This design was run with modified .lib files in place of the original ASAP7 PDK's. Gate delays, capacitances and power were changed (see the excerpt below), so these are not the results of the original ASAP7. The PDK's .lef, .gds and wire RC files are unchanged.

`src/rtl/snn_pkg.sv`:
```
// Shared types and helpers for the spiking-neuron blocks: default widths,
// neuron FSM states and the saturation-range helper used by every neuron.
package snn_pkg;

  localparam int V_WIDTH_DEF   = 8;
  localparam int I_WIDTH_DEF   = 5;
  localparam int REF_WIDTH_DEF = 3;
  localparam int CNT_WIDTH_DEF = 8;

  typedef enum logic [0:0] {
    ST_INTEGRATE = 1'b0,
    ST_REFRACT   = 1'b1
  } lif_state_e;

  // Reports whether x lies above ({1,0}) or below ({0,1}) the signed range of a w-bit word.
  function automatic logic [1:0] clamp_dir(input logic signed [31:0] x, input int w);
    logic signed [31:0] hi;
    logic signed [31:0] lo;
    hi = (32'sd1 <<< (w - 1)) - 32'sd1;
    lo = -(32'sd1 <<< (w - 1));
    return {x > hi, x < lo};
  endfunction

endpackage

```
`src/rtl/lif_membrane_update.sv`:
```
// Combinational membrane update: arithmetic leak, add input current, clamp to the
// potential range and compare the clamped result against the firing threshold.
module lif_membrane_update
  import snn_pkg::*;
#(
  parameter int V_WIDTH = V_WIDTH_DEF,
  parameter int I_WIDTH = I_WIDTH_DEF
) (
  input  logic signed [V_WIDTH-1:0] v,
  input  logic signed [I_WIDTH-1:0] current,
  input  logic signed [V_WIDTH-1:0] threshold,
  input  logic        [2:0]         leak_shift,
  output logic signed [V_WIDTH-1:0] v_sat,
  output logic                      fire
);

  localparam int S_W = V_WIDTH + 2;

  logic signed [V_WIDTH-1:0] leak;
  logic signed [S_W-1:0]     v_ext;
  logic signed [S_W-1:0]     leak_ext;
  logic signed [S_W-1:0]     i_ext;
  logic signed [S_W-1:0]     sum;
  logic signed [31:0]        sum_wide;
  logic        [1:0]         dir;

  // Two guard bits keep V - leak + I exact before clamping.
  always_comb begin
    leak = '0;
    if (leak_shift != 3'd0) begin
      leak = v >>> leak_shift;
    end
    v_ext    = {{2{v[V_WIDTH-1]}}, v};
    leak_ext = {{2{leak[V_WIDTH-1]}}, leak};
    i_ext    = {{(S_W-I_WIDTH){current[I_WIDTH-1]}}, current};
    sum      = v_ext - leak_ext + i_ext;
    sum_wide = {{(32-S_W){sum[S_W-1]}}, sum};
    dir      = clamp_dir(sum_wide, V_WIDTH);
    if (dir[1]) begin
      v_sat = {1'b0, {(V_WIDTH-1){1'b1}}};
    end else if (dir[0]) begin
      v_sat = {1'b1, {(V_WIDTH-1){1'b0}}};
    end else begin
      v_sat = sum[V_WIDTH-1:0];
    end
    fire = (v_sat >= threshold);
  end

endmodule

```
`src/rtl/lif_spike_generator.sv`:
```
// Leaky integrate-and-fire neuron: one membrane update per step strobe, with
// threshold/fire/reset, refractory hold and a saturating spike counter.
module lif_spike_generator
  import snn_pkg::*;
#(
  parameter int V_WIDTH   = V_WIDTH_DEF,
  parameter int I_WIDTH   = I_WIDTH_DEF,
  parameter int REF_WIDTH = REF_WIDTH_DEF,
  parameter int CNT_WIDTH = CNT_WIDTH_DEF
) (
  input  logic                        clk,
  input  logic                        reset_n,
  input  logic                        clear,
  input  logic                        step,
  input  logic signed [I_WIDTH-1:0]   input_current,
  input  logic signed [V_WIDTH-1:0]   threshold,
  input  logic        [2:0]           leak_shift,
  input  logic        [REF_WIDTH-1:0] refractory_period,
  output logic                        out_valid,
  output logic                        spike_out,
  output logic signed [V_WIDTH-1:0]   membrane,
  output logic        [CNT_WIDTH-1:0] spike_count,
  output logic                        refractory
);

  lif_state_e               state;
  logic [REF_WIDTH-1:0]     ref_cnt;
  logic signed [V_WIDTH-1:0] v_sat;
  logic                     fire;

  lif_membrane_update #(
    .V_WIDTH (V_WIDTH),
    .I_WIDTH (I_WIDTH)
  ) u_update (
    .v          (membrane),
    .current    (input_current),
    .threshold  (threshold),
    .leak_shift (leak_shift),
    .v_sat      (v_sat),
    .fire       (fire)
  );

  assign refractory = (state == ST_REFRACT);

  // clear wins over step; a step taken while clearing produces no result.
  always_ff @(posedge clk or negedge reset_n) begin
    if (!reset_n) begin
      state       <= ST_INTEGRATE;
      ref_cnt     <= '0;
      membrane    <= '0;
      spike_count <= '0;
      out_valid   <= 1'b0;
      spike_out   <= 1'b0;
    end else if (clear) begin
      state       <= ST_INTEGRATE;
      ref_cnt     <= '0;
      membrane    <= '0;
      spike_count <= '0;
      out_valid   <= 1'b0;
      spike_out   <= 1'b0;
    end else begin
      out_valid <= step;
      spike_out <= 1'b0;
      if (step) begin
        case (state)
          ST_INTEGRATE: begin
            if (fire) begin
              spike_out <= 1'b1;
              membrane  <= '0;
              if (spike_count != {CNT_WIDTH{1'b1}}) begin
                spike_count <= spike_count + CNT_WIDTH'(1);
              end
              if (refractory_period != '0) begin
                ref_cnt <= refractory_period;
                state   <= ST_REFRACT;
              end
            end else begin
              membrane <= v_sat;
            end
          end
          ST_REFRACT: begin
            membrane <= '0;
            ref_cnt  <= ref_cnt - REF_WIDTH'(1);
            if (ref_cnt == REF_WIDTH'(1)) begin
              state <= ST_INTEGRATE;
            end
          end
          default: state <= ST_INTEGRATE;
        endcase
      end
    end
  end

endmodule
```
`config.mk`:
```
export PLATFORM = asap7
export DESIGN_NAME = lif_spike_generator
export DESIGN_NICKNAME = d
export VERILOG_FILES = /design/src/rtl/snn_pkg.sv /design/src/rtl/lif_membrane_update.sv /design/src/rtl/lif_spike_generator.sv
export SDC_FILE = /design/constraint.sdc
export NUM_CORES = 1
export LEC_CHECK = 0
export BC_NLDM_LIB_FILES = /design/modified/asap7sc7p5t_AO_RVT_FF_nldm_211120.lib /design/modified/asap7sc7p5t_INVBUF_RVT_FF_nldm_220122.lib /design/modified/asap7sc7p5t_OA_RVT_FF_nldm_211120.lib /design/modified/asap7sc7p5t_SIMPLE_RVT_FF_nldm_211120.lib /design/modified/asap7sc7p5t_SEQ_RVT_FF_nldm_220123.lib
export BUFFER_PORTS_ARGS = -buffer_cell BUFx2_ASAP7_75t_R
export CORE_AREA = 1 1 8.9 9.1
export CORNER = BC
export DETAILED_ROUTE_END_ITERATION = 12
export DIE_AREA = 0 0 9.9 10.1
export PLACE_DENSITY = 0.86
export SYNTH_ARGS = -nofsm -noshare
export SYNTH_HDL_FRONTEND = slang
export SYNTH_SLANG_ARGS = --single-unit
```
`constraint.sdc`:
```
# times in ps, capacitances in fF
create_clock -name clk -period 820 [get_ports clk]
set_clock_uncertainty 15 [all_clocks]
set_input_delay 41 -clock clk [delete_from_list [all_inputs] [get_ports clk]]
set_output_delay 41 -clock clk [all_outputs]
set_load 5 [all_outputs]
```
`asap7_excerpts/config.mk`:
```
# Some lines of asap7/config.mk
# The design's config.mk overrides what is set with ?=.
export DONT_USE_CELLS          = *x1p*_ASAP7* *xp*_ASAP7*
export DONT_USE_CELLS          += SDF* ICG*
export PLACE_DENSITY ?= 0.60
export MIN_ROUTING_LAYER       ?= M2
export MIN_CLK_ROUTING_LAYER   ?= M4
export MAX_ROUTING_LAYER       ?= M7
```
`asap7_excerpts/tech.lef`:
```
# Some lines of asap7/lef/asap7_tech_1x_201209.lef
LAYER M1
  TYPE ROUTING ;
  DIRECTION VERTICAL ;
  PITCH 0.036 ;
  WIDTH 0.018 ;
END M1
LAYER M2
  TYPE ROUTING ;
  DIRECTION HORIZONTAL ;
  WIDTH 0.018 ;
  PITCH 0.045 0.036 ;
END M2
LAYER M3
  TYPE ROUTING ;
  DIRECTION VERTICAL ;
  PITCH 0.036 ;
  WIDTH 0.018 ;
END M3
LAYER M4
  TYPE ROUTING ;
  DIRECTION HORIZONTAL ;
  PITCH 0.048 ;
  WIDTH 0.024 ;
END M4
LAYER M5
  TYPE ROUTING ;
  DIRECTION VERTICAL ;
  PITCH 0.048 ;
  WIDTH 0.024 ;
END M5
LAYER M6
  TYPE ROUTING ;
  DIRECTION HORIZONTAL ;
  PITCH 0.064 ;
  WIDTH 0.032 ;
END M6
LAYER M7
  TYPE ROUTING ;
  DIRECTION VERTICAL ;
  PITCH 0.064 ;
  WIDTH 0.032 ;
  TYPE ROUTING ;
  DIRECTION VERTICAL ;
END M7
# Some lines of asap7/lef/asap7sc7p5t_28_R_1x_220121a.lef
SITE asap7sc7p5t
  CLASS CORE ;
  SIZE 0.054 BY 0.270 ;
END asap7sc7p5t
```
`asap7_excerpts/setRC.tcl`:
```
# Some lines of asap7/setRC.tcl
# Resistance in kohm and capacitance in fF, per um of wire. Final timing uses extracted values instead.
set_layer_rc -layer M2 -resistance 4.62311E-02 -capacitance 1.84542E-01
set_layer_rc -layer M3 -resistance 3.63251E-02 -capacitance 1.53955E-01
set_layer_rc -layer M4 -resistance 2.03083E-02 -capacitance 1.89434E-01
set_layer_rc -layer M5 -resistance 1.93005E-02 -capacitance 1.71593E-01
set_layer_rc -layer M6 -resistance 1.18619E-02 -capacitance 1.76146E-01
set_layer_rc -layer M7 -resistance 1.25311E-02 -capacitance 1.47030E-01
set_wire_rc -signal -resistance 3.23151E-02 -capacitance 1.73323E-01
set_wire_rc -clock -resistance 5.13971E-02 -capacitance 1.44549E-01
```
`asap7_excerpts/modified/cells.lib`:
```
/* modified .lib (not the original values) */
/* Excerpt of the modified library that the flow read. Cells: for some kinds of gate, the type with
   the most instances after synthesis of the first run. It also covers part of the worst setup path
   after layout of the first run. Delay tables are given for some arcs of that path, cut to the rows
   and columns near its slews and loads. Of an arc's conditions, only those that set its delay on
   the path are kept. Further tables are examples, with their first few index points only. Units and
   nominal conditions, the same in each file, are given once. Other cells, attributes and tables are
   omitted. */
/* /design/modified/asap7sc7p5t_AO_RVT_FF_nldm_211120.lib (modified) */
library (asap7sc7p5t_AO_RVT_FF_nldm_211120) {
  delay_model : table_lookup;
  capacitive_load_unit (1,ff);
  leakage_power_unit : "1pW";
  time_unit : "1ps";
  voltage_unit : "1V";
  nom_voltage : 0.77;
  lu_table_template (delay_template_7x7_x1) {
    variable_1 : input_net_transition;
    variable_2 : total_output_net_capacitance;
  }
  cell (AO21x1_ASAP7_75t_R) {
    area : 0.08748;
    leakage_power () {
      value : 56.5904;
    }
    pin (Y) {
      direction : output;
      function : "(A1 * A2) + (B)";
    }
    pin (A1) {
      direction : input;
      capacitance : 0.595208;
    }
    pin (A2) {
      direction : input;
      capacitance : 0.608806;
    }
    pin (B) {
      direction : input;
      capacitance : 0.609084;
    }
  }
  cell (AO21x2_ASAP7_75t_R) {
    area : 0.10206;
    pin (Y) {
      direction : output;
      function : "(A1 * A2) + (B)";
      timing () {
        related_pin : "A1";
        timing_sense : positive_unate;
        timing_type : combinational;
        cell_fall (delay_template_7x7_x1) {
          index_1 ("20, 40");
          index_2 ("1.44, 2.88, 5.76, 11.52");
          values ( \
            "35.9452, 39.9285, 46.6296, 58.1561", \
            "44.3988, 48.5453, 55.3579, 67.2199" \
          );
        }
      }
    }
    pin (A1) {
      direction : input;
      capacitance : 0.59485;
    }
    pin (A2) {
      direction : input;
      capacitance : 0.610136;
    }
    pin (B) {
      direction : input;
      capacitance : 0.610379;
    }
  }
}
/* /design/modified/asap7sc7p5t_INVBUF_RVT_FF_nldm_220122.lib (modified) */
library (asap7sc7p5t_INVBUF_RVT_FF_nldm_211120) {
  lu_table_template (delay_template_7x7_x1) {
    variable_1 : input_net_transition;
    variable_2 : total_output_net_capacitance;
  }
  power_lut_template (power_template_7x7_x1) {
    variable_1 : input_transition_time;
    variable_2 : total_output_net_capacitance;
  }
  cell (BUFx2_ASAP7_75t_R) {
    area : 0.0729;
    leakage_power () {
      value : 73.062;
    }
    pin (Y) {
      direction : output;
      function : "A";
      timing () {
        related_pin : "A";
        timing_sense : positive_unate;
        timing_type : combinational;
        cell_rise (delay_template_7x7_x1) {
          index_1 ("5, 10, 20");
          index_2 ("1.44, 2.88, 5.76");
          values ( \
            "11.4214, 13.4798, 17.1297", \
            "12.7938, 14.8469, 18.4991", \
            "15.2259, 17.2662, 20.9091" \
          );
        }
      }
    }
    pin (A) {
      direction : input;
      capacitance : 0.669369;
    }
  }
  cell (INVx1_ASAP7_75t_R) {
    area : 0.04374;
    leakage_power () {
      value : 23.1575;
    }
    pin (Y) {
      direction : output;
      function : "!A";
      timing () {
        related_pin : "A";
        timing_sense : negative_unate;
        timing_type : combinational;
        cell_rise (delay_template_7x7_x1) {
          index_1 ("10, 20, 40, 80");
          index_2 ("2.88, 5.76");
          values ( \
            "12.9658, 20.7934", \
            "16.5565, 24.3882", \
            "22.0839, 31.5269", \
            "29.7268, 42.4394" \
          );
        }
      }
      internal_power () {
        related_pin : "A";
        rise_power (power_template_7x7_x1) {
          index_1 ("5, 10");
          index_2 ("0.72, 1.44");
          values ( \
            "0.112402, 0.115764", \
            "0.108224, 0.110247" \
          );
        }
      }
    }
    pin (A) {
      direction : input;
      capacitance : 0.615344;
    }
  }
}
/* /design/modified/asap7sc7p5t_OA_RVT_FF_nldm_211120.lib (modified) */
library (asap7sc7p5t_OA_RVT_FF_nldm_211120) {
  lu_table_template (delay_template_7x7_x1) {
    variable_1 : input_net_transition;
    variable_2 : total_output_net_capacitance;
  }
  cell (OA211x2_ASAP7_75t_R) {
    area : 0.11664;
    leakage_power () {
      value : 51.6389;
    }
    pin (Y) {
      direction : output;
      function : "(A1 * B * C) + (A2 * B * C)";
      timing () {
        related_pin : "A1";
        timing_sense : positive_unate;
        timing_type : combinational;
        cell_rise (delay_template_7x7_x1) {
          index_1 ("5, 10, 20");
          index_2 ("1.44, 2.88");
          values ( \
            "17.8103, 20.464", \
            "19.1164, 21.6821", \
            "21.6311, 24.2591" \
          );
        }
      }
    }
    pin (A1) {
      direction : input;
      capacitance : 0.627753;
    }
    pin (A2) {
      direction : input;
      capacitance : 0.661686;
    }
    pin (B) {
      direction : input;
      capacitance : 0.50694;
    }
    pin (C) {
      direction : input;
      capacitance : 0.518823;
    }
  }
}
/* /design/modified/asap7sc7p5t_SIMPLE_RVT_FF_nldm_211120.lib (modified) */
library (asap7sc7p5t_SIMPLE_RVT_FF_nldm_250407) {
  lu_table_template (delay_template_7x7) {
    variable_1 : input_net_transition;
    variable_2 : total_output_net_capacitance;
  }
  power_lut_template (power_template_7x7) {
    variable_1 : input_transition_time;
    variable_2 : total_output_net_capacitance;
  }
  cell (AND2x2_ASAP7_75t_R) {
    area : 0.08748;
    cell_leakage_power : 41.1253;
    leakage_power () {
      value : 41.1253;
    }
    pin (Y) {
      direction : output;
      function : "(A * B)";
    }
    pin (A) {
      direction : input;
      capacitance : 0.537251;
    }
    pin (B) {
      direction : input;
      capacitance : 0.54816;
    }
  }
  cell (AND2x4_ASAP7_75t_R) {
    area : 0.1458;
    pin (Y) {
      direction : output;
      function : "(A * B)";
      timing () {
        related_pin : "A";
        timing_sense : positive_unate;
        timing_type : combinational;
        cell_fall (delay_template_7x7) {
          index_1 ("20, 40");
          index_2 ("5.76, 11.52, 23.04");
          values ( \
            "29.8899, 35.2037, 44.9017", \
            "37.1366, 42.561, 52.3468" \
          );
        }
      }
    }
    pin (A) {
      direction : input;
      capacitance : 1.07188;
    }
    pin (B) {
      direction : input;
      capacitance : 1.03293;
    }
  }
  cell (MAJx2_ASAP7_75t_R) {
    area : 0.13122;
    cell_leakage_power : 96.6396;
    leakage_power () {
      value : 96.6396;
    }
    pin (Y) {
      direction : output;
      function : "(A * B) + (A * C) + (B * C)";
      timing () {
        related_pin : "C";
        timing_sense : positive_unate;
        timing_type : combinational;
        when : "(!A * B)";
        cell_fall (delay_template_7x7) {
          index_1 ("40, 80");
          index_2 ("1.44, 2.88, 5.76");
          values ( \
            "34.0189, 37.2751, 42.625", \
            "41.1135, 44.5526, 50.0565" \
          );
        }
      }
      internal_power () {
        related_pin : "C";
        rise_power (power_template_7x7) {
          index_1 ("5, 10, 20");
          index_2 ("1.44, 2.88, 5.76");
          values ( \
            "0.49319, 0.505795, 0.522582", \
            "0.486627, 0.49946, 0.517641", \
            "0.479738, 0.490827, 0.506644" \
          );
        }
      }
    }
    pin (A) {
      direction : input;
      capacitance : 0.719497;
    }
    pin (B) {
      direction : input;
      capacitance : 1.36326;
    }
    pin (C) {
      direction : input;
      capacitance : 1.174;
    }
  }
  cell (NAND2x1_ASAP7_75t_R) {
    area : 0.08748;
    cell_leakage_power : 46.0044;
    leakage_power () {
      value : 46.0044;
    }
    pin (Y) {
      direction : output;
      function : "(!A) + (!B)";
      timing () {
        related_pin : "B";
        timing_sense : negative_unate;
        timing_type : combinational;
        cell_rise (delay_template_7x7) {
          index_1 ("5, 10, 20");
          index_2 ("1.44, 2.88");
          values ( \
            "8.47833, 12.5227", \
            "10.1147, 14.168", \
            "13.0968, 17.6101" \
          );
        }
      }
    }
    pin (A) {
      direction : input;
      capacitance : 0.960292;
    }
    pin (B) {
      direction : input;
      capacitance : 0.961689;
    }
  }
  cell (NOR2x1_ASAP7_75t_R) {
    area : 0.08748;
    cell_leakage_power : 26.6063;
    leakage_power () {
      value : 26.6063;
    }
    pin (Y) {
      direction : output;
      function : "(!A * !B)";
      timing () {
        related_pin : "A";
        timing_sense : negative_unate;
        timing_type : combinational;
        cell_rise (delay_template_7x7) {
          index_1 ("5, 10, 20");
          index_2 ("0.72, 1.44, 2.88");
          values ( \
            "10.9144, 13.9532, 19.8966", \
            "12.8749, 16.0107, 21.9838", \
            "15.4006, 19.1393, 25.7764" \
          );
        }
      }
    }
    pin (A) {
      direction : input;
      capacitance : 1.32912;
    }
    pin (B) {
      direction : input;
      capacitance : 1.34711;
    }
  }
  cell (OR2x2_ASAP7_75t_R) {
    area : 0.08748;
    cell_leakage_power : 84.3712;
    leakage_power () {
      value : 84.3712;
    }
    pin (Y) {
      direction : output;
      function : "(A) + (B)";
      timing () {
        related_pin : "A";
        timing_sense : positive_unate;
        timing_type : combinational;
        cell_rise (delay_template_7x7) {
          index_1 ("20, 40, 80");
          index_2 ("1.44, 2.88");
          values ( \
            "30.8089, 34.6614", \
            "37.7992, 41.728", \
            "47.1298, 51.2677" \
          );
        }
      }
    }
    pin (A) {
      direction : input;
      capacitance : 0.522448;
    }
    pin (B) {
      direction : input;
      capacitance : 0.520558;
    }
  }
  cell (TIEHIx1_ASAP7_75t_R) {
    area : 0.04374;
    cell_leakage_power : 0.778361;
    leakage_power () {
      value : 0.778361;
    }
    pin (H) {
      direction : output;
      function : "1";
    }
  }
  cell (XNOR2x2_ASAP7_75t_R) {
    area : 0.16038;
    cell_leakage_power : 132.754;
    leakage_power () {
      value : 132.754;
    }
    pin (Y) {
      direction : output;
      function : "(A * B) + (!A * !B)";
      timing () {
        related_pin : "B";
        timing_sense : negative_unate;
        timing_type : combinational;
        when : "!A";
        cell_fall (delay_template_7x7) {
          index_1 ("5, 10, 20");
          index_2 ("1.44, 2.88");
          values ( \
            "26.7704, 29.5986", \
            "28.0785, 30.9012", \
            "30.1607, 32.9848" \
          );
        }
      }
    }
    pin (A) {
      direction : input;
      capacitance : 1.14717;
    }
    pin (B) {
      direction : input;
      capacitance : 1.0752;
    }
  }
}
/* /design/modified/asap7sc7p5t_SEQ_RVT_FF_nldm_220123.lib (modified) */
library (asap7sc7p5t_SEQ_RVT_FF_nldm_220123) {
  lu_table_template (delay_template_7x7) {
    variable_1 : input_net_transition;
    variable_2 : total_output_net_capacitance;
  }
  power_lut_template (passive_power_template_7x1) {
    variable_1 : input_transition_time;
  }
  cell (DFFASRHQNx1_ASAP7_75t_R) {
    area : 0.37908;
    leakage_power () {
      value : 162.07;
    }
    pin (QN) {
      direction : output;
      function : "IQN";
      timing () {
        related_pin : "CLK";
        timing_sense : non_unate;
        timing_type : rising_edge;
        cell_fall (delay_template_7x7) {
          index_1 ("20, 40, 80");
          index_2 ("2.88, 5.76");
          values ( \
            "76.1377, 90.4877", \
            "82.3027, 96.6643", \
            "90.5153, 104.87" \
          );
        }
      }
    }
    pin (CLK) {
      direction : input;
      capacitance : 0.508184;
      internal_power () {
        when : "(!D * !RESETN * !SETN * !QN)";
        rise_power (passive_power_template_7x1) {
          index_1 ("5, 10");
          values ( \
            "0.36795, 0.362626" \
          );
        }
      }
    }
    pin (D) {
      direction : input;
      capacitance : 0.629663;
    }
    pin (RESETN) {
      direction : input;
      capacitance : 0.810938;
    }
    pin (SETN) {
      direction : input;
      capacitance : 1.1761;
    }
    ff (IQN,IQNN) {
      clear : "!SETN";
      clocked_on : "CLK";
      next_state : "!D";
      preset : "!RESETN";
    }
  }
}
```
# results with the modified .lib
Word level (Yosys, flattened, before mapping)
Index checks and enable logic that the tools add are counted.

operators by class
  shift operators = 1
  bitwise logic cells = 1
  multiplexer cells = 28
  $lt $le $gt $ge = 3
  reductions and logical operators = 7
  equal/unequal tests = 5
  add/sub/neg operators = 4

operator list
  kind                   number
  $mux W8                11
  $pmux W8 S2            1
  $mux W3                4
  $add A9 B5 Y10         1
  $gt A10 B8 Y1 const B  1
  $lt A10 B8 Y1 const B  1
  $mux W1                10
  $sub A8 B8 Y9          1
  $add A8 B1 Y8 const B  1
  $ge A8 B8 Y1           1
  $ne A8 B8 Y1 const B   1
  $sshr A8 B3 Y8         1
  $ne A3 B3 Y1 const B   2
  $pmux W3 S2            1
  $reduce_bool A2 Y1     3
  $reduce_bool A3 Y1     2
  $reduce_and A4 Y1      1
  $eq A3 B1 Y1 const B   1
  $reduce_and A3 Y1      1
  $sub A3 B1 Y3 const B  1
  $ne A2 B2 Y1 const B   1
  $pmux W1 S2            1
  $not A1 Y1             1

word-level totals
  logic and storage cells = 55
  output and inout bits = 19
  register bits after elaboration = 22
  bits of input ports = 23

Depth between registers and ports, before layout
Gate-level depths: netlist of the first run.

  depth after elaboration = 12
  mapped depth = 21
  depth with buffers taken out = 19

Hierarchy
A second synthesis of the first run with hierarchy kept.

unflattened totals
  cells, all modules = 276
  area, all modules = 34.001 um^2

by module, submodules not included
  module               area an instance (um^2)  cells each  sequential area each (um^2)  instances
  lif_spike_generator  17.656                   122         8.340                        1
  lif_membrane_update  16.344                   154         0.000                        1

Worst setup path before layout of the first run
OpenSTA, ideal clock, no wires.

  path kind = register to register
  from = reg membrane[6]
  to = reg spike_count[7]
  slack = 68.6 ps
  data arrival time = 712.2 ps
  required time = 780.7 ps
  buffers on the path = 0
  stages on the path, launching flop included = 17
  period minus slack after synthesis = 751.4 ps
  library setup time = 24.3 ps
  cell sequence = DFFASRHQNx1 -> AND2x2 -> AOI211x1 -> OR2x2 -> AOI22x1 -> FAx1 -> OR2x2 -> OAI21x1 -> AOI221x1 -> OR3x2 -> NAND2x2 -> MAJx2 -> OR2x2 -> AND4x1 -> AOI221x1 -> OR4x1 -> AOI21x1

on the way
  longest elaborated chain between the ends = 10
  elaborated cells on any way between the ends = 11
  classes of those cells = 2 x add/sub; 3 x order compare; 1 x shift; 3 x mux; 2 x reduce/logical

ends and longest elaborated chain
  item                                     RTL line                   source
  from (decl)                              lif_spike_generator.sv:21  output logic signed [V_WIDTH-1:0] membrane,
  from (signal assigned)                   lif_spike_generator.sv:78  membrane <= v_sat;
  $sshr A8 B3 Y8                           lif_membrane_update.sv:31  leak = v >>> leak_shift;
  $mux W8                                  lif_membrane_update.sv:30  if (leak_shift != 3'd0) begin
  $sub A8 B8 Y9 (*)                        lif_membrane_update.sv:36  sum = v_ext - leak_ext + i_ext;
  $add A9 B5 Y10 (*)                       lif_membrane_update.sv:36
  $lt A10 B8 Y1                            snn_pkg.sv:21              return {x > hi, x < lo};
  $mux W8                                  lif_membrane_update.sv:41  end else if (dir[0]) begin
  $mux W8 (*)                              lif_membrane_update.sv:39  if (dir[1]) begin
  $ge A8 B8 Y1 (*)                         lif_membrane_update.sv:46  fire = (v_sat >= threshold);
  $reduce_bool A2 Y1 (no source line) (*)  n/a
  $reduce_and A4 Y1 (no source line) (*)   n/a
  to (signal assigned)                     lif_spike_generator.sv:71  spike_count <= spike_count + CNT_WIDTH'(1);
  to (decl)                                lif_spike_generator.sv:22  output logic [CNT_WIDTH-1:0] spike_count,

Mark *: on every way between the ends. The rest lies on a longest branch, timed or not.
A chain may end at the register's enable or synchronous reset.

Worst setup path in the final report of the first run
  from = reg membrane[1]
  to = reg ref_cnt[1]

on the way
  longest elaborated chain between the ends = 10
  elaborated cells on any way between the ends = 11
  classes of those cells = 2 x add/sub; 3 x order compare; 1 x eq/ne; 1 x shift; 3 x mux; 1 x reduce/logical

ends and longest elaborated chain
  item                                    RTL line                   source
  $sshr A8 B3 Y8                          lif_membrane_update.sv:31
  $mux W8                                 lif_membrane_update.sv:30
  $sub A8 B8 Y9 (*)                       lif_membrane_update.sv:36
  $add A9 B5 Y10 (*)                      lif_membrane_update.sv:36
  $lt A10 B8 Y1                           snn_pkg.sv:21
  $mux W8                                 lif_membrane_update.sv:41
  $mux W8 (*)                             lif_membrane_update.sv:39
  $ge A8 B8 Y1 (*)                        lif_membrane_update.sv:46
  $ne A3 B3 Y1 (no source line) (*)       n/a
  $reduce_and A3 Y1 (no source line) (*)  n/a
  to (signal assigned)                    lif_spike_generator.sv:74  ref_cnt <= refractory_period;
  to (signal assigned)                    lif_spike_generator.sv:83  ref_cnt <= ref_cnt - REF_WIDTH'(1);
  to (decl)                               lif_spike_generator.sv:27  logic [REF_WIDTH-1:0] ref_cnt;

Marks and branches as above.

The excerpt's cells in the synthesized netlist of the first run
instances and area
  library cell                   number  total area (um^2)
  INVx1                          50      2.187
  DFFASRHQNx1                    22      8.340
  NAND2x1                        17      1.487
  AO21x1                         15      1.312
  MAJx2                          12      1.575
  AND2x2                         12      1.050
  OA211x2                        11      1.283
  OR2x2                          9       0.787
  NOR2x1                         8       0.700
  BUFx2                          7       0.510
  XNOR2x2                        6       0.962
  AND2x4                         2       0.292
  AO21x2                         1       0.102
  TIEHIx1                        1       0.044
  types not in the excerpt (28)  102     14.493
  total                          275     35.123

Cell delays on the worst setup path of the routed design of the first run
Extracted parasitics: loads include the wires, and delays are computed at the effective capacitance, not at the whole load.

start of the path
  path kind = register to register
  launch clock arrival = 31.2 ps

arcs
  library cell  timing arc  edge in and out  wire delay to the input (ps)  input slew (ps)  load capacitance (fF)  arc delay (ps)  output arrival (ps)
  DFFASRHQNx1   CLK to QN   rise to fall     0.0                           23.9             3.99                   82.6            113.8
  AND2x2        A to Y      fall to fall     0.5                           50.1             0.67                   35.7            150.0
  AO21x1        B to Y      fall to fall     0.1                           9.6              0.99                   27.4            177.4
  AOI221x1      A2 to Y     fall to rise     0.1                           15.6             2.73                   33.3            210.9
  OR2x2         A to Y      rise to rise     0.1                           54.5             1.90                   42.4            253.4
  XNOR2x2       B to Y      rise to fall     0.1                           17.1             1.05                   28.8            282.3
  NAND2x1       B to Y      fall to rise     0.1                           9.2              1.94                   11.2            293.6
  FAx1          CI to CON   rise to fall     0.2                           18.0             0.79                   18.8            312.6
  INVx1         A to Y      fall to rise     0.1                           25.8             3.26                   19.0            331.7
  FAx1          CI to CON   rise to fall     0.6                           26.2             2.45                   30.5            362.8
  MAJx2         C to Y      fall to fall     0.1                           61.9             2.26                   39.8            402.7
  AO221x1       B2 to Y     fall to fall     0.1                           14.4             1.80                   41.9            444.7
  AO21x2        A1 to Y     fall to fall     0.2                           23.8             3.80                   43.4            488.4
  AND2x4        A to Y      fall to fall     0.5                           23.7             6.06                   31.0            519.8
  MAJx2         B to Y      fall to fall     1.2                           17.0             1.93                   31.1            552.1
  AO211x2       B to Y      fall to fall     0.1                           14.2             0.85                   29.3            581.5
  AO222x2       C1 to Y     fall to fall     0.1                           10.1             1.82                   49.1            630.7
  AO221x2       B2 to Y     fall to fall     0.2                           20.0             14.86                  77.3            708.1
  AO21x1        A1 to Y     fall to fall     1.0                           74.0             1.24                   48.3            757.5
  AO221x1       B2 to Y     fall to fall     0.1                           18.1             0.80                   38.2            795.8

end of the path
  data arrival time = 795.9 ps
  required time = 831.5 ps
  slack = 35.6 ps

# results with the modified .lib
==> results of run 1 <==
area by class of cell:
class	instances	area, um2
clock buffer	4	0.3937
inverter	50	2.187
sequential	22	8.340
multi-input combinational	194	23.95
tap	58	1.691
fill	313	20.40
tie	22	0.9623
timing repair buffer	46	3.383
critical path, delay by kind of cell (launching register included):
kind,cells,cell delay [ps]
AOI/OAI and AO/OA,9,388
xor gates and xnor gates,1,29
DFF,1,83
and+or+nand+nor,4,120
buffers and inverters,1,19
adders and majority gates,4,120
layer usage:
layer	vias to the layer above	part of all wire (%)	wire, um	global-route usage (%)
M1	1056	-	-	-
M2	1523	34	249	21.24
M3	231	49	359	18.92
M4	27	13	93	1.703
M5	0	3.6	26	2.330
M6	0	0	0	0
M7	-	0	0	0
flip-flops by register name (all words and copies together), names as in the netlist:
| name | flops |
|---|---|
| ref_cnt | 3 |
| out_valid | 1 |
| spike_count | 8 |
| spike_out | 1 |
| refractory | 1 |
| membrane | 8 |
cell families after synthesis:
kind of cell	after synthesis
xor gates and xnor gates	13
adders and majority gates	20
buffers and inverters	58
and+or+nand+nor	75
other	1
AOI/OAI and AO/OA	86
DFF	22
worst max path at each step:
| stage | start | to | slack, ps | depth (start not counted) |
|---|---|---|---|---|
| floorplan | membrane[6] | spike_count[7] | 69 | 16 |
| global placement | membrane[1] | ref_cnt[1] | 57 | 19 |
| detailed placement | membrane[1] | ref_cnt[1] | 44 | 19 |
| CTS | membrane[1] | ref_cnt[1] | 40 | 19 |
| global route | membrane[1] | ref_cnt[1] | 15 | 19 |
| finish | membrane[1] | ref_cnt[1] | 36 | 19 |
through the flow:
step                      power [mW]  cells  hold WS, ps
after global routing          0.3936    396        4.164
final                         0.3813    396        4.079
after global placement        0.3532    389        22.60
after detailed placement      0.3558    389        23.04
after CTS                     0.3787    396        4.178
after floorplan               0.3188    296       0.8138
power by group through the flow:
stage	Combinational [mW]	Clock [mW]	Sequential, mW
global placement	0.299	0	0.0545
CTS	0.303	0.0225	0.0536
global route	0.316	0.0234	0.0544
finish	0.305	0.0224	0.0538
detailed placement	0.301	0	0.0546
floorplan	0.268	0	0.0511
what timing repair did:
action | in CTS | in global routing
hold endpoints to repair | 23 | 0
setup buffers | 0 | 0
endpoints found under the setup margin | 0 | 0
hold buffers | 3 | 0
synth_stat cells (all sizes together) (8+ instances only):
library cell  count
AO21             16
INV              50
DFFASRHQN        22
OR2               9
MAJ              12
AND2             14
FA                8
NAND2            18
AOI21             8
OA211            11
OR3               9
NOR2              8
BUF               8
==> results.md, run 1 <==
- Clk buf depth: 2
- Final WS setup: 35.57 ps
- Cell area after layout: between 40 and 50 um2
- Die X: ~9.9 um
- Status: finished clean
- Diode count: 0
- Final setup vio count: 0
- Die height: just over 10 um
- Setup WS pre-CTS: between 40 and 50 ps
- CTS clock-pin slew for the worst setup and hold paths: 25 ps
- Num CTS Buffers: 3
- F_max: around 1300 MHz
- Hold crit path type: in -> async
- Vias: roughly 2800
- CTS sink cnt: 22
- Setup TNS: 0 ps
- Xor and xnor area share after synthesis: 5.978%
- Critical Path RT: roughly 830 ps
- Hold Violations, Final: 0
- Reg2reg end: ref_cnt[1]
- Vias in the first global route: between 2000 and 3000
- Max-cap violations: 0
- Seq/Total Area, Yosys: about a quarter
- Remaining DRCs: 0
- Max stage delay on crit path: around 83 ps
- Flop-to-flop setup slack: between 30 and 40 ps
- Adder-Cell Fraction of Synth Area: 9.132%
- Tmin final: around 780 ps
- Synth cell types: 42
- Die area: ~100 um2
- Gr usage total: under 10%
- Detailed-placement wirelength estimate: about 590 um
- R2R Path Start: membrane[1]
- Area growth syn-to-layout: 16.48%
- CP Capture Type: flip-flop
- Drt first pass iters: 4
- Largest net degree at the start of global routing: 23
- Avg Vias per Cell: between 7 and 8
- Pint: about 0.18 mW
- Total length of routed wires: 728 um
- Clock share of power: under 10%
- Core Box Area: between 60 and 70 um2
- CP startpoint kind: flip-flop
- Nets@finish: 370
- Sw power: between 0.2 and 0.25 mW
- Crit Path Category: reg -> reg
- Area after DPL: a little over 40 um2
- Syn_area_per_cell: 0.1277 um2
- Async set or reset register ratio after synthesis: 100.0%
- Max Slew Vio Count: 0
- Global-route wire length before repair: roughly 1.2 mm
- Total grt overflow: 0
- Initial DRC Count: roughly 100
- Power per cell area: approximately 9300 nW/um2
- Number of synthesis warnings: 1
- Starting density of the core: about 57%
- Seq cells post-synth: 22
- PortBufs: 41
- Top cell type by total area after synthesis: DFFASRHQNx1
- Unrepaired setup endpoints after global routing: false
- Max-Slew Margin vs Limit: 42.80%
- Final Core Density: 66.73%
- Worst-case reg-to-reg path depth: 19
- Primary FF master, synth: DFFASRHQNx1
- IR drop worst, VDD: 0.002113 V
- Flop pwr share: roughly 14%
- Most frequent cells in the layout: INVx1, BUFx2, DFFASRHQNx1, TIEHIx1, NAND2x1
- CTS resizes: 0
- IO Pins: 42
- Skew-Pair Late Insertion Delay: around 31 ps
- Largest family of logic cells by synthesized area: compound AO/OA/AOI/OAI gates
- Clock tree from TritonCTS: built
- Average wire per standard cell: ~1.8 um
- Cell Area, Synth: about 35 um2
- Compound-Gate Fraction of Synth Area: roughly a third
- Number of H-tree levels: 1
- CTS root buf: BUFx2
- CP arrival: about 800 ps
- Area share of the largest cell type after synthesis: 23.74%
- Share of layout cells above drive strength 1: 39.64%
- Post-DRT Antenna Nets: 0
- Tightest Pin Transition: around 180 ps
- CP Cell Sequence: AND2x2, AO21x1, AOI221x1, OR2x2, XNOR2x2, NAND2x1, FAx1, INVx1, FAx1, MAJx2, AO221x1, AO21x2, AND2x4, MAJx2, AO211x2, AO222x2, AO221x2, AO21x1, AO221x1
- CP max stage cell: DFFASRHQNx1
- Tcrit/Tclk final: about 96%
- Largest cells by area after synthesis: DFFASRHQNx1, INVx1, FAx1
- Simple-Gate Fraction of Synth Area: 19.76%
- Worst-path fanout max: 14
- Switching Fraction: a little over half
- Synthesized instance count: between 200 and 300
- Gate power share: roughly four fifths
- Pleak: 15.85 nW
- Site Rows: 29
- GPL Wtd Cong: between 0.5 and 0.6
- Most common cell after layout, fill and taps aside: INVx1
Note: power is estimated with default switching activity, not from simulation.
==> run 2, diff against run 1 <==
- CORE_AREA: 1 1 8.9 9.1 -> 1 1 10.5 10.7
- DIE_AREA: 0 0 9.9 10.1 -> 0 0 11.5 11.7
- PLACE_DENSITY: 0.86 -> 0.65
# results with the modified .lib
==> results.md, run 2 (same netlist as run 1, synthesis figures left out) <==
- Final WS setup: 36.92 ps (was 35.57 ps)
- Global-route wire length before repair: 1.195 mm (was 1.187 mm)
- Share of layout cells above drive strength 1: 39.47% (was 39.64%)
- Clock share of power: 6.0% (was 5.9%)
- Flop pwr share: 14.3% (was 14.1%)
- Vias in the first global route: 2558 (was 2624)
- Post-DRT Antenna Nets: 0 (unchanged)
- Avg Vias per Cell: 6.644 (was 7.164)
- Max Slew Vio Count: 0 (unchanged)
- Max-Slew Margin vs Limit: 42.49% (was 42.80%)
- Gr usage total: 6.705% (was 9.111%)
- Crit Path Category: reg -> reg (unchanged)
- Max-cap violations: 0 (unchanged)
- Unrepaired setup endpoints after global routing: false (unchanged)
- Site Rows: 35 (was 29)
- Core Box Area: 89.30 um2 (was 61.31 um2)
- Die area: 134.6 um2 (was 99.99 um2)
- Die X: 11.50 um (was 9.900 um)
- Area after DPL: 40.56 um2 (was 40.30 um2)
- IR drop worst, VDD: 0.002691 V (was 0.002113 V)
- Detailed-placement wirelength estimate: 598.2 um (was 589.9 um)
- Setup TNS: 0 ps (unchanged)
- CTS Hold Buffers Added: 3 (unchanged)
- Clk buf depth: 2 (unchanged)
- Vias: 2704 (was 2837)
- F_max: 1277 MHz (was 1275 MHz)
- Pleak: 15.79 nW (was 15.85 nW)
- Final Core Density: 46.11% (was 66.73%)
- Total length of routed wires: 731 um (was 728 um)
- Most frequent cells in the layout: INVx1, BUFx2, DFFASRHQNx1, TIEHIx1, NAND2x1 (unchanged)
- CTS root buf: BUFx2 (unchanged)
- Setup WS pre-CTS: 42.83 ps (was 44.02 ps)
- Starting density of the core: 39.33% (was 57.29%)
- Hold crit path type: in -> async (unchanged)
- Most common cell after layout, fill and taps aside: INVx1 (unchanged)
- Sw power: 0.2017 mW (was 0.2046 mW)
- Worst-path fanout max: 14 (unchanged)
- Total grt overflow: 0 (unchanged)
- Final setup vio count: 0 (unchanged)
- Area growth syn-to-layout: 17.23% (was 16.48%)
- CP most frequent cell: OR2x2
- Tightest Pin Transition: 184.0 ps (was 183.1 ps)
- Cell area after layout: 41.17 um2 (was 40.91 um2)
- CTS clock-pin slew for the worst setup and hold paths: 26 ps (was 25 ps)
- Worst-case reg-to-reg path depth: 16 (was 19)
- IO Pins: 42 (unchanged)
- Post-CTS setup buffers: 0 (unchanged)
- Drt first pass iters: 4 (unchanged)
- PortBufs: 41 (unchanged)
- Status: finished clean (unchanged)
- Critical Path RT: 832 ps (was 831 ps)
- Initial DRC Count: 70 (was 103)
- Diode count: 0 (unchanged)
- CP arrival: 795 ps (was 796 ps)
- CP Capture Type: flip-flop (unchanged)
- Average wire per standard cell: 1.796 um (was 1.838 um)
- Switching Fraction: 53.71% (was 53.65%)
- CP startpoint kind: flip-flop (unchanged)
- Total chip power: 0.3755 mW (was 0.3813 mW)
- Nets@finish: 369 (was 370)
- Die height: 11.70 um (was 10.10 um)
- Remaining DRCs: 0 (unchanged)
- Largest net degree at the start of global routing: 23 (unchanged)
- Number of H-tree levels: 1 (unchanged)
- GPL Wtd Cong: 0.5555 (was 0.5514)
- Biggest regs: membrane (8), spike_count (8), ref_cnt (3) (unchanged)
- Power per cell area: 9119 nW/um2 (was 9320 nW/um2)
- Num CTS Buffers: 3 (unchanged)
- Tmin final: 783.1 ps (was 784.4 ps)
- Hold Violations, Final: 0 (unchanged)
- Skew-Pair Late Insertion Delay: 32 ps (was 31 ps)
- Clock tree from TritonCTS: built (unchanged)
- CTS sink cnt: 22 (unchanged)
- Gate power share: 79.6% (was 80.0%)
- CP max stage cell: FAx1 (was DFFASRHQNx1)
- Max stage delay on crit path: 102 ps (was 83 ps)
- Pint: 0.1738 mW (was 0.1767 mW)
- CP Cell Sequence: INVx1, OA211x2, OR2x2, AOI22x1, FAx1, OR2x2, OAI21x1, AOI221x1, OR3x2, AND2x4, MAJx2, AO211x2, AO222x2, AO221x2, AO21x1, AO221x1 (was AND2x2, AO21x1, AOI221x1, OR2x2, XNOR2x2, NAND2x1, FAx1, INVx1, FAx1, MAJx2, AO221x1, AO21x2, AND2x4, MAJx2, AO211x2, AO222x2, AO221x2, AO21x1, AO221x1)
- Tcrit/Tclk final: 95.50% (was 95.66%)
- CTS resizes: 0 (unchanged)
run 2: changes by cell type in the layout (fill, tap and decap cells not counted):
cell / change
BUFx3: -1
run 2: stage by stage:
stage                     hold WS [ps]  cells
after floorplan                 0.8138    296
after global placement           22.84    400
after detailed placement         22.69    400
after CTS                        3.234    407
after global routing             1.307    407
final                            1.484    407
run 2: layout make-up:
class / count / area, um2
inverter: 50 / 2.187
tap: 70 / 2.041
timing repair buffer: 45 / 3.295
clock buffer: 4 / 0.3937
multi-input combinational: 194 / 23.95
tie: 22 / 0.9623
sequential: 22 / 8.340
fill: 488 / 48.13
run 2: worst max-delay path, delay by kind of cell, from the launching register on:
kind / cells / cell delay [ps]
compound gates: 9 / 330
fa+ha+maj: 2 / 133
buf+inv: 1 / 29
flops: 1 / 81
simple gates: 4 / 184
run 2: power groups by stage:
| stage | combinational, mW | sequential (mW) | clock, mW |
|---|---|---|---|
| global route | 0.313 | 0.0548 | 0.0239 |
| floorplan | 0.268 | 0.0511 | 0 |
| detailed placement | 0.298 | 0.0550 | 0 |
| CTS | 0.300 | 0.0539 | 0.0227 |
| global placement | 0.296 | 0.0550 | 0 |
| finish | 0.299 | 0.0539 | 0.0226 |
run 2: final timing paths:
check | start | endpoint | slack [ps]
worst max-delay path | membrane[5] | ref_cnt[1] | 37
worst min-delay path | reset_n | spike_count[3] | 1
worst max register to register | membrane[5] | ref_cnt[1] | 37
worst min register to register | membrane[5] | membrane[5] | 49
max in group asynchronous | reset_n | spike_out | 768
min in group clk | clear | spike_count[7] | 6
run 2: routing by layer:
layer  wire length (um)  part of all wire [%]  track usage (%)
M7                    0                     0                0
M5                   23                   3.1            1.579
M3                  371                    51            14.23
M6                    0                     0                0
M4                   45                   6.2            1.058
M2                  291                    40            15.56
==> run 3, diff against run 2 <==
- RECOVER_POWER: unset -> 100
- REMOVE_ABC_BUFFERS: unset -> 1
# results with the modified .lib
==> results.md, run 3 (same netlist as run 1, synthesis figures left out) <==
- Hold crit path type: in -> async (unchanged)
- Average wire per standard cell: 1.799 um (was 1.796 um)
- Vias: 2741 (was 2704)
- Area growth syn-to-layout: 17.23% (unchanged)
- Initial DRC Count: 63 (was 70)
- Global-route wire length before repair: 1.211 mm (was 1.195 mm)
- Drt first pass iters: 4 (unchanged)
- Tmin final: 782.4 ps (was 783.1 ps)
- Gr usage total: 6.678% (was 6.705%)
- CP startpoint kind: flip-flop (unchanged)
- Die area: 134.6 um2 (unchanged)
- Crit Path Category: reg -> reg (unchanged)
- CTS root buf: BUFx2 (unchanged)
- Hold Violations, Final: 0 (unchanged)
- CTS sink cnt: 22 (unchanged)
- Worst-path fanout max: 14 (unchanged)
- Final setup vio count: 0 (unchanged)
- Vias in the first global route: 2555 (was 2558)
- Num CTS Buffers: 3 (unchanged)
- Power per cell area: 9148 nW/um2 (was 9119 nW/um2)
- Tightest Pin Transition: 180.3 ps (was 184.0 ps)
- CP Cell Sequence: BUFx2, AND2x2, AOI211x1, OR2x2, AOI22x1, FAx1, OR2x2, OAI21x1, AOI221x1, OR3x2, AND2x4, MAJx2, AO211x2, AO222x2, AO221x2, AO21x1, AO221x1 (was INVx1, OA211x2, OR2x2, AOI22x1, FAx1, OR2x2, OAI21x1, AOI221x1, OR3x2, AND2x4, MAJx2, AO211x2, AO222x2, AO221x2, AO21x1, AO221x1)
- CP arrival: 794 ps (was 795 ps)
- Core Box Area: 89.30 um2 (unchanged)
- Nets@finish: 370 (was 369)
- CP Capture Type: flip-flop (unchanged)
- F_max: 1278 MHz (was 1277 MHz)
- Pleak: 15.75 nW (was 15.79 nW)
- Fill cell total of the finished layout: 476 (was 488)
- WP buf/inv: 1 (unchanged)
- Share of layout cells above drive strength 1: 39.35% (was 39.47%)
- Setup WS pre-CTS: 44.84 ps (was 42.83 ps)
- Most frequent cells in the layout: INVx1, BUFx2, DFFASRHQNx1, TIEHIx1, NAND2x1 (unchanged)
- CP max stage cell: FAx1 (unchanged)
- Max-Slew Margin vs Limit: 43.65% (was 42.49%)
- IR drop worst, VDD: 0.002169 V (was 0.002691 V)
- Critical Path RT: 832 ps (about the same)
- Biggest regs: membrane (8), spike_count (8), ref_cnt (3) (unchanged)
- Number of H-tree levels: 1 (unchanged)
- Largest net degree at the start of global routing: 23 (unchanged)
- Tcrit/Tclk final: 95.42% (was 95.50%)
- Most common cell after layout, fill and taps aside: INVx1 (unchanged)
- Post-DRT Antenna Nets: 0 (unchanged)
- CTS Hold Buffers Added: 3 (unchanged)
- CP most frequent cell: OR2x2 (unchanged)
- CTS clock-pin slew for the worst setup and hold paths: 25 ps (was 26 ps)
- Total length of routed wires: 734 um (was 731 um)
- Diode count: 0 (unchanged)
- Max-cap violations: 0 (unchanged)
- Max stage delay on crit path: 103 ps (was 102 ps)
- GPL Wtd Cong: 0.5746 (was 0.5555)
- Status: finished clean (unchanged)
- Storage element area: 8.340 um2 (unchanged)
- IO Pins: 42 (unchanged)
- Multi-input combinational cell area: 23.90 um2 (was 23.95 um2)
- Starting density of the core: 39.33% (unchanged)
- Site Rows: 35 (unchanged)
- Max Slew Vio Count: 0 (unchanged)
- PortBufs: 41 (unchanged)
- Remaining DRCs: 0 (unchanged)
- Final WS setup: 37.57 ps (was 36.92 ps)
- Total grt overflow: 0 (unchanged)
- CP top delay family: compound AO/OA/AOI/OAI gates (unchanged)
- Unrepaired setup endpoints after global routing: false (unchanged)
- CTS resizes: 0 (unchanged)
- Die X: 11.50 um (unchanged)
- Die height: 11.70 um (unchanged)
- Post-CTS setup buffers: 0 (unchanged)
- Clock tree from TritonCTS: built (unchanged)
- Avg Vias per Cell: 6.718 (was 6.644)
- Skew-Pair Late Insertion Delay: 32 ps (about the same)
- Detailed-placement wirelength estimate: 604.2 um (was 598.2 um)
- Clk buf depth: 2 (unchanged)
- Setup TNS: 0 ps (unchanged)
## run 3: changes by cell type in the layout (fill, tap and decap cells not counted)
cell     before  now
BUFx2        47   49
BUFx3         1    0
NAND2x1      17   18
NAND2x2       1    0
## run 3: final timing paths
path | start | end | slack (ps) | depth (start not counted)
min in group clk | clear | spike_count[7] | 7 | 3
setup / recovery | membrane[6] | ref_cnt[1] | 38 | 17
max in group asynchronous | reset_n | membrane[7] | 766 | 3
setup reg to reg | membrane[6] | ref_cnt[1] | 38 | 17
hold / removal | reset_n | spike_count[4] | 1 | 3
hold reg to reg | membrane[5] | membrane[5] | 44 | 1
## run 3: area by class of cell
type / count / area share, %
tie cells: 22 / 2.337
repair buffers: 46 / 8.144
flip-flops and latches: 22 / 20.25
multi-input cells: 194 / 58.04
inverters: 50 / 5.312
well taps: 70 / 4.958
clock buffers: 4 / 0.9561
## run 3: power by group
| group | total [mW] | leakage [nW] | internal, mW | switching (mW) |
|---|---|---|---|---|
| sequential | 0.0539 | 1.92 | 0.0421 | 0.0118 |
| clock | 0.0223 | 0.237 | 0.00975 | 0.0126 |
| combinational | 0.300 | 13.6 | 0.123 | 0.177 |
## run 3: routing by layer
layer | global-route usage (%) | routed length [um] | share of wire (%)
M4 | 1.205 | 47 | 6.4
M3 | 13.89 | 369 | 50
M6 | 0 | 0 | 0
M7 | 0 | 0 | 0
M2 | 15.65 | 296 | 40
M5 | 1.610 | 21 | 2.9
## run 3: worst reg2reg max path, delay by kind of cell (launching register included)
kind,cells,stage delay [ps]
compound gates,9,325
fa+ha+maj,2,134
buf+inv,1,23
flops,1,62
simple gates,5,218
## run 3: stage by stage
| step | instance area, um2 | instances | hold slack [ps] | util (%) | power [mW] |
|---|---|---|---|---|---|
| 5_1_grt | 41.17 | 408 | 1.792 | 46.11 | 0.3915 |
| 6_report | 41.17 | 408 | 1.230 | 46.11 | 0.3767 |
| 4_1_cts | 41.26 | 408 | 3.717 | 46.20 | 0.3799 |
| 3_5_place_dp | 40.65 | 401 | 23.28 | 45.52 | 0.3568 |
| 3_3_place_gp | 40.65 | 401 | 22.90 | 45.52 | 0.3570 |
| 2_1_floorplan | 35.44 | 288 | 0.8138 | - | 0.3129 |
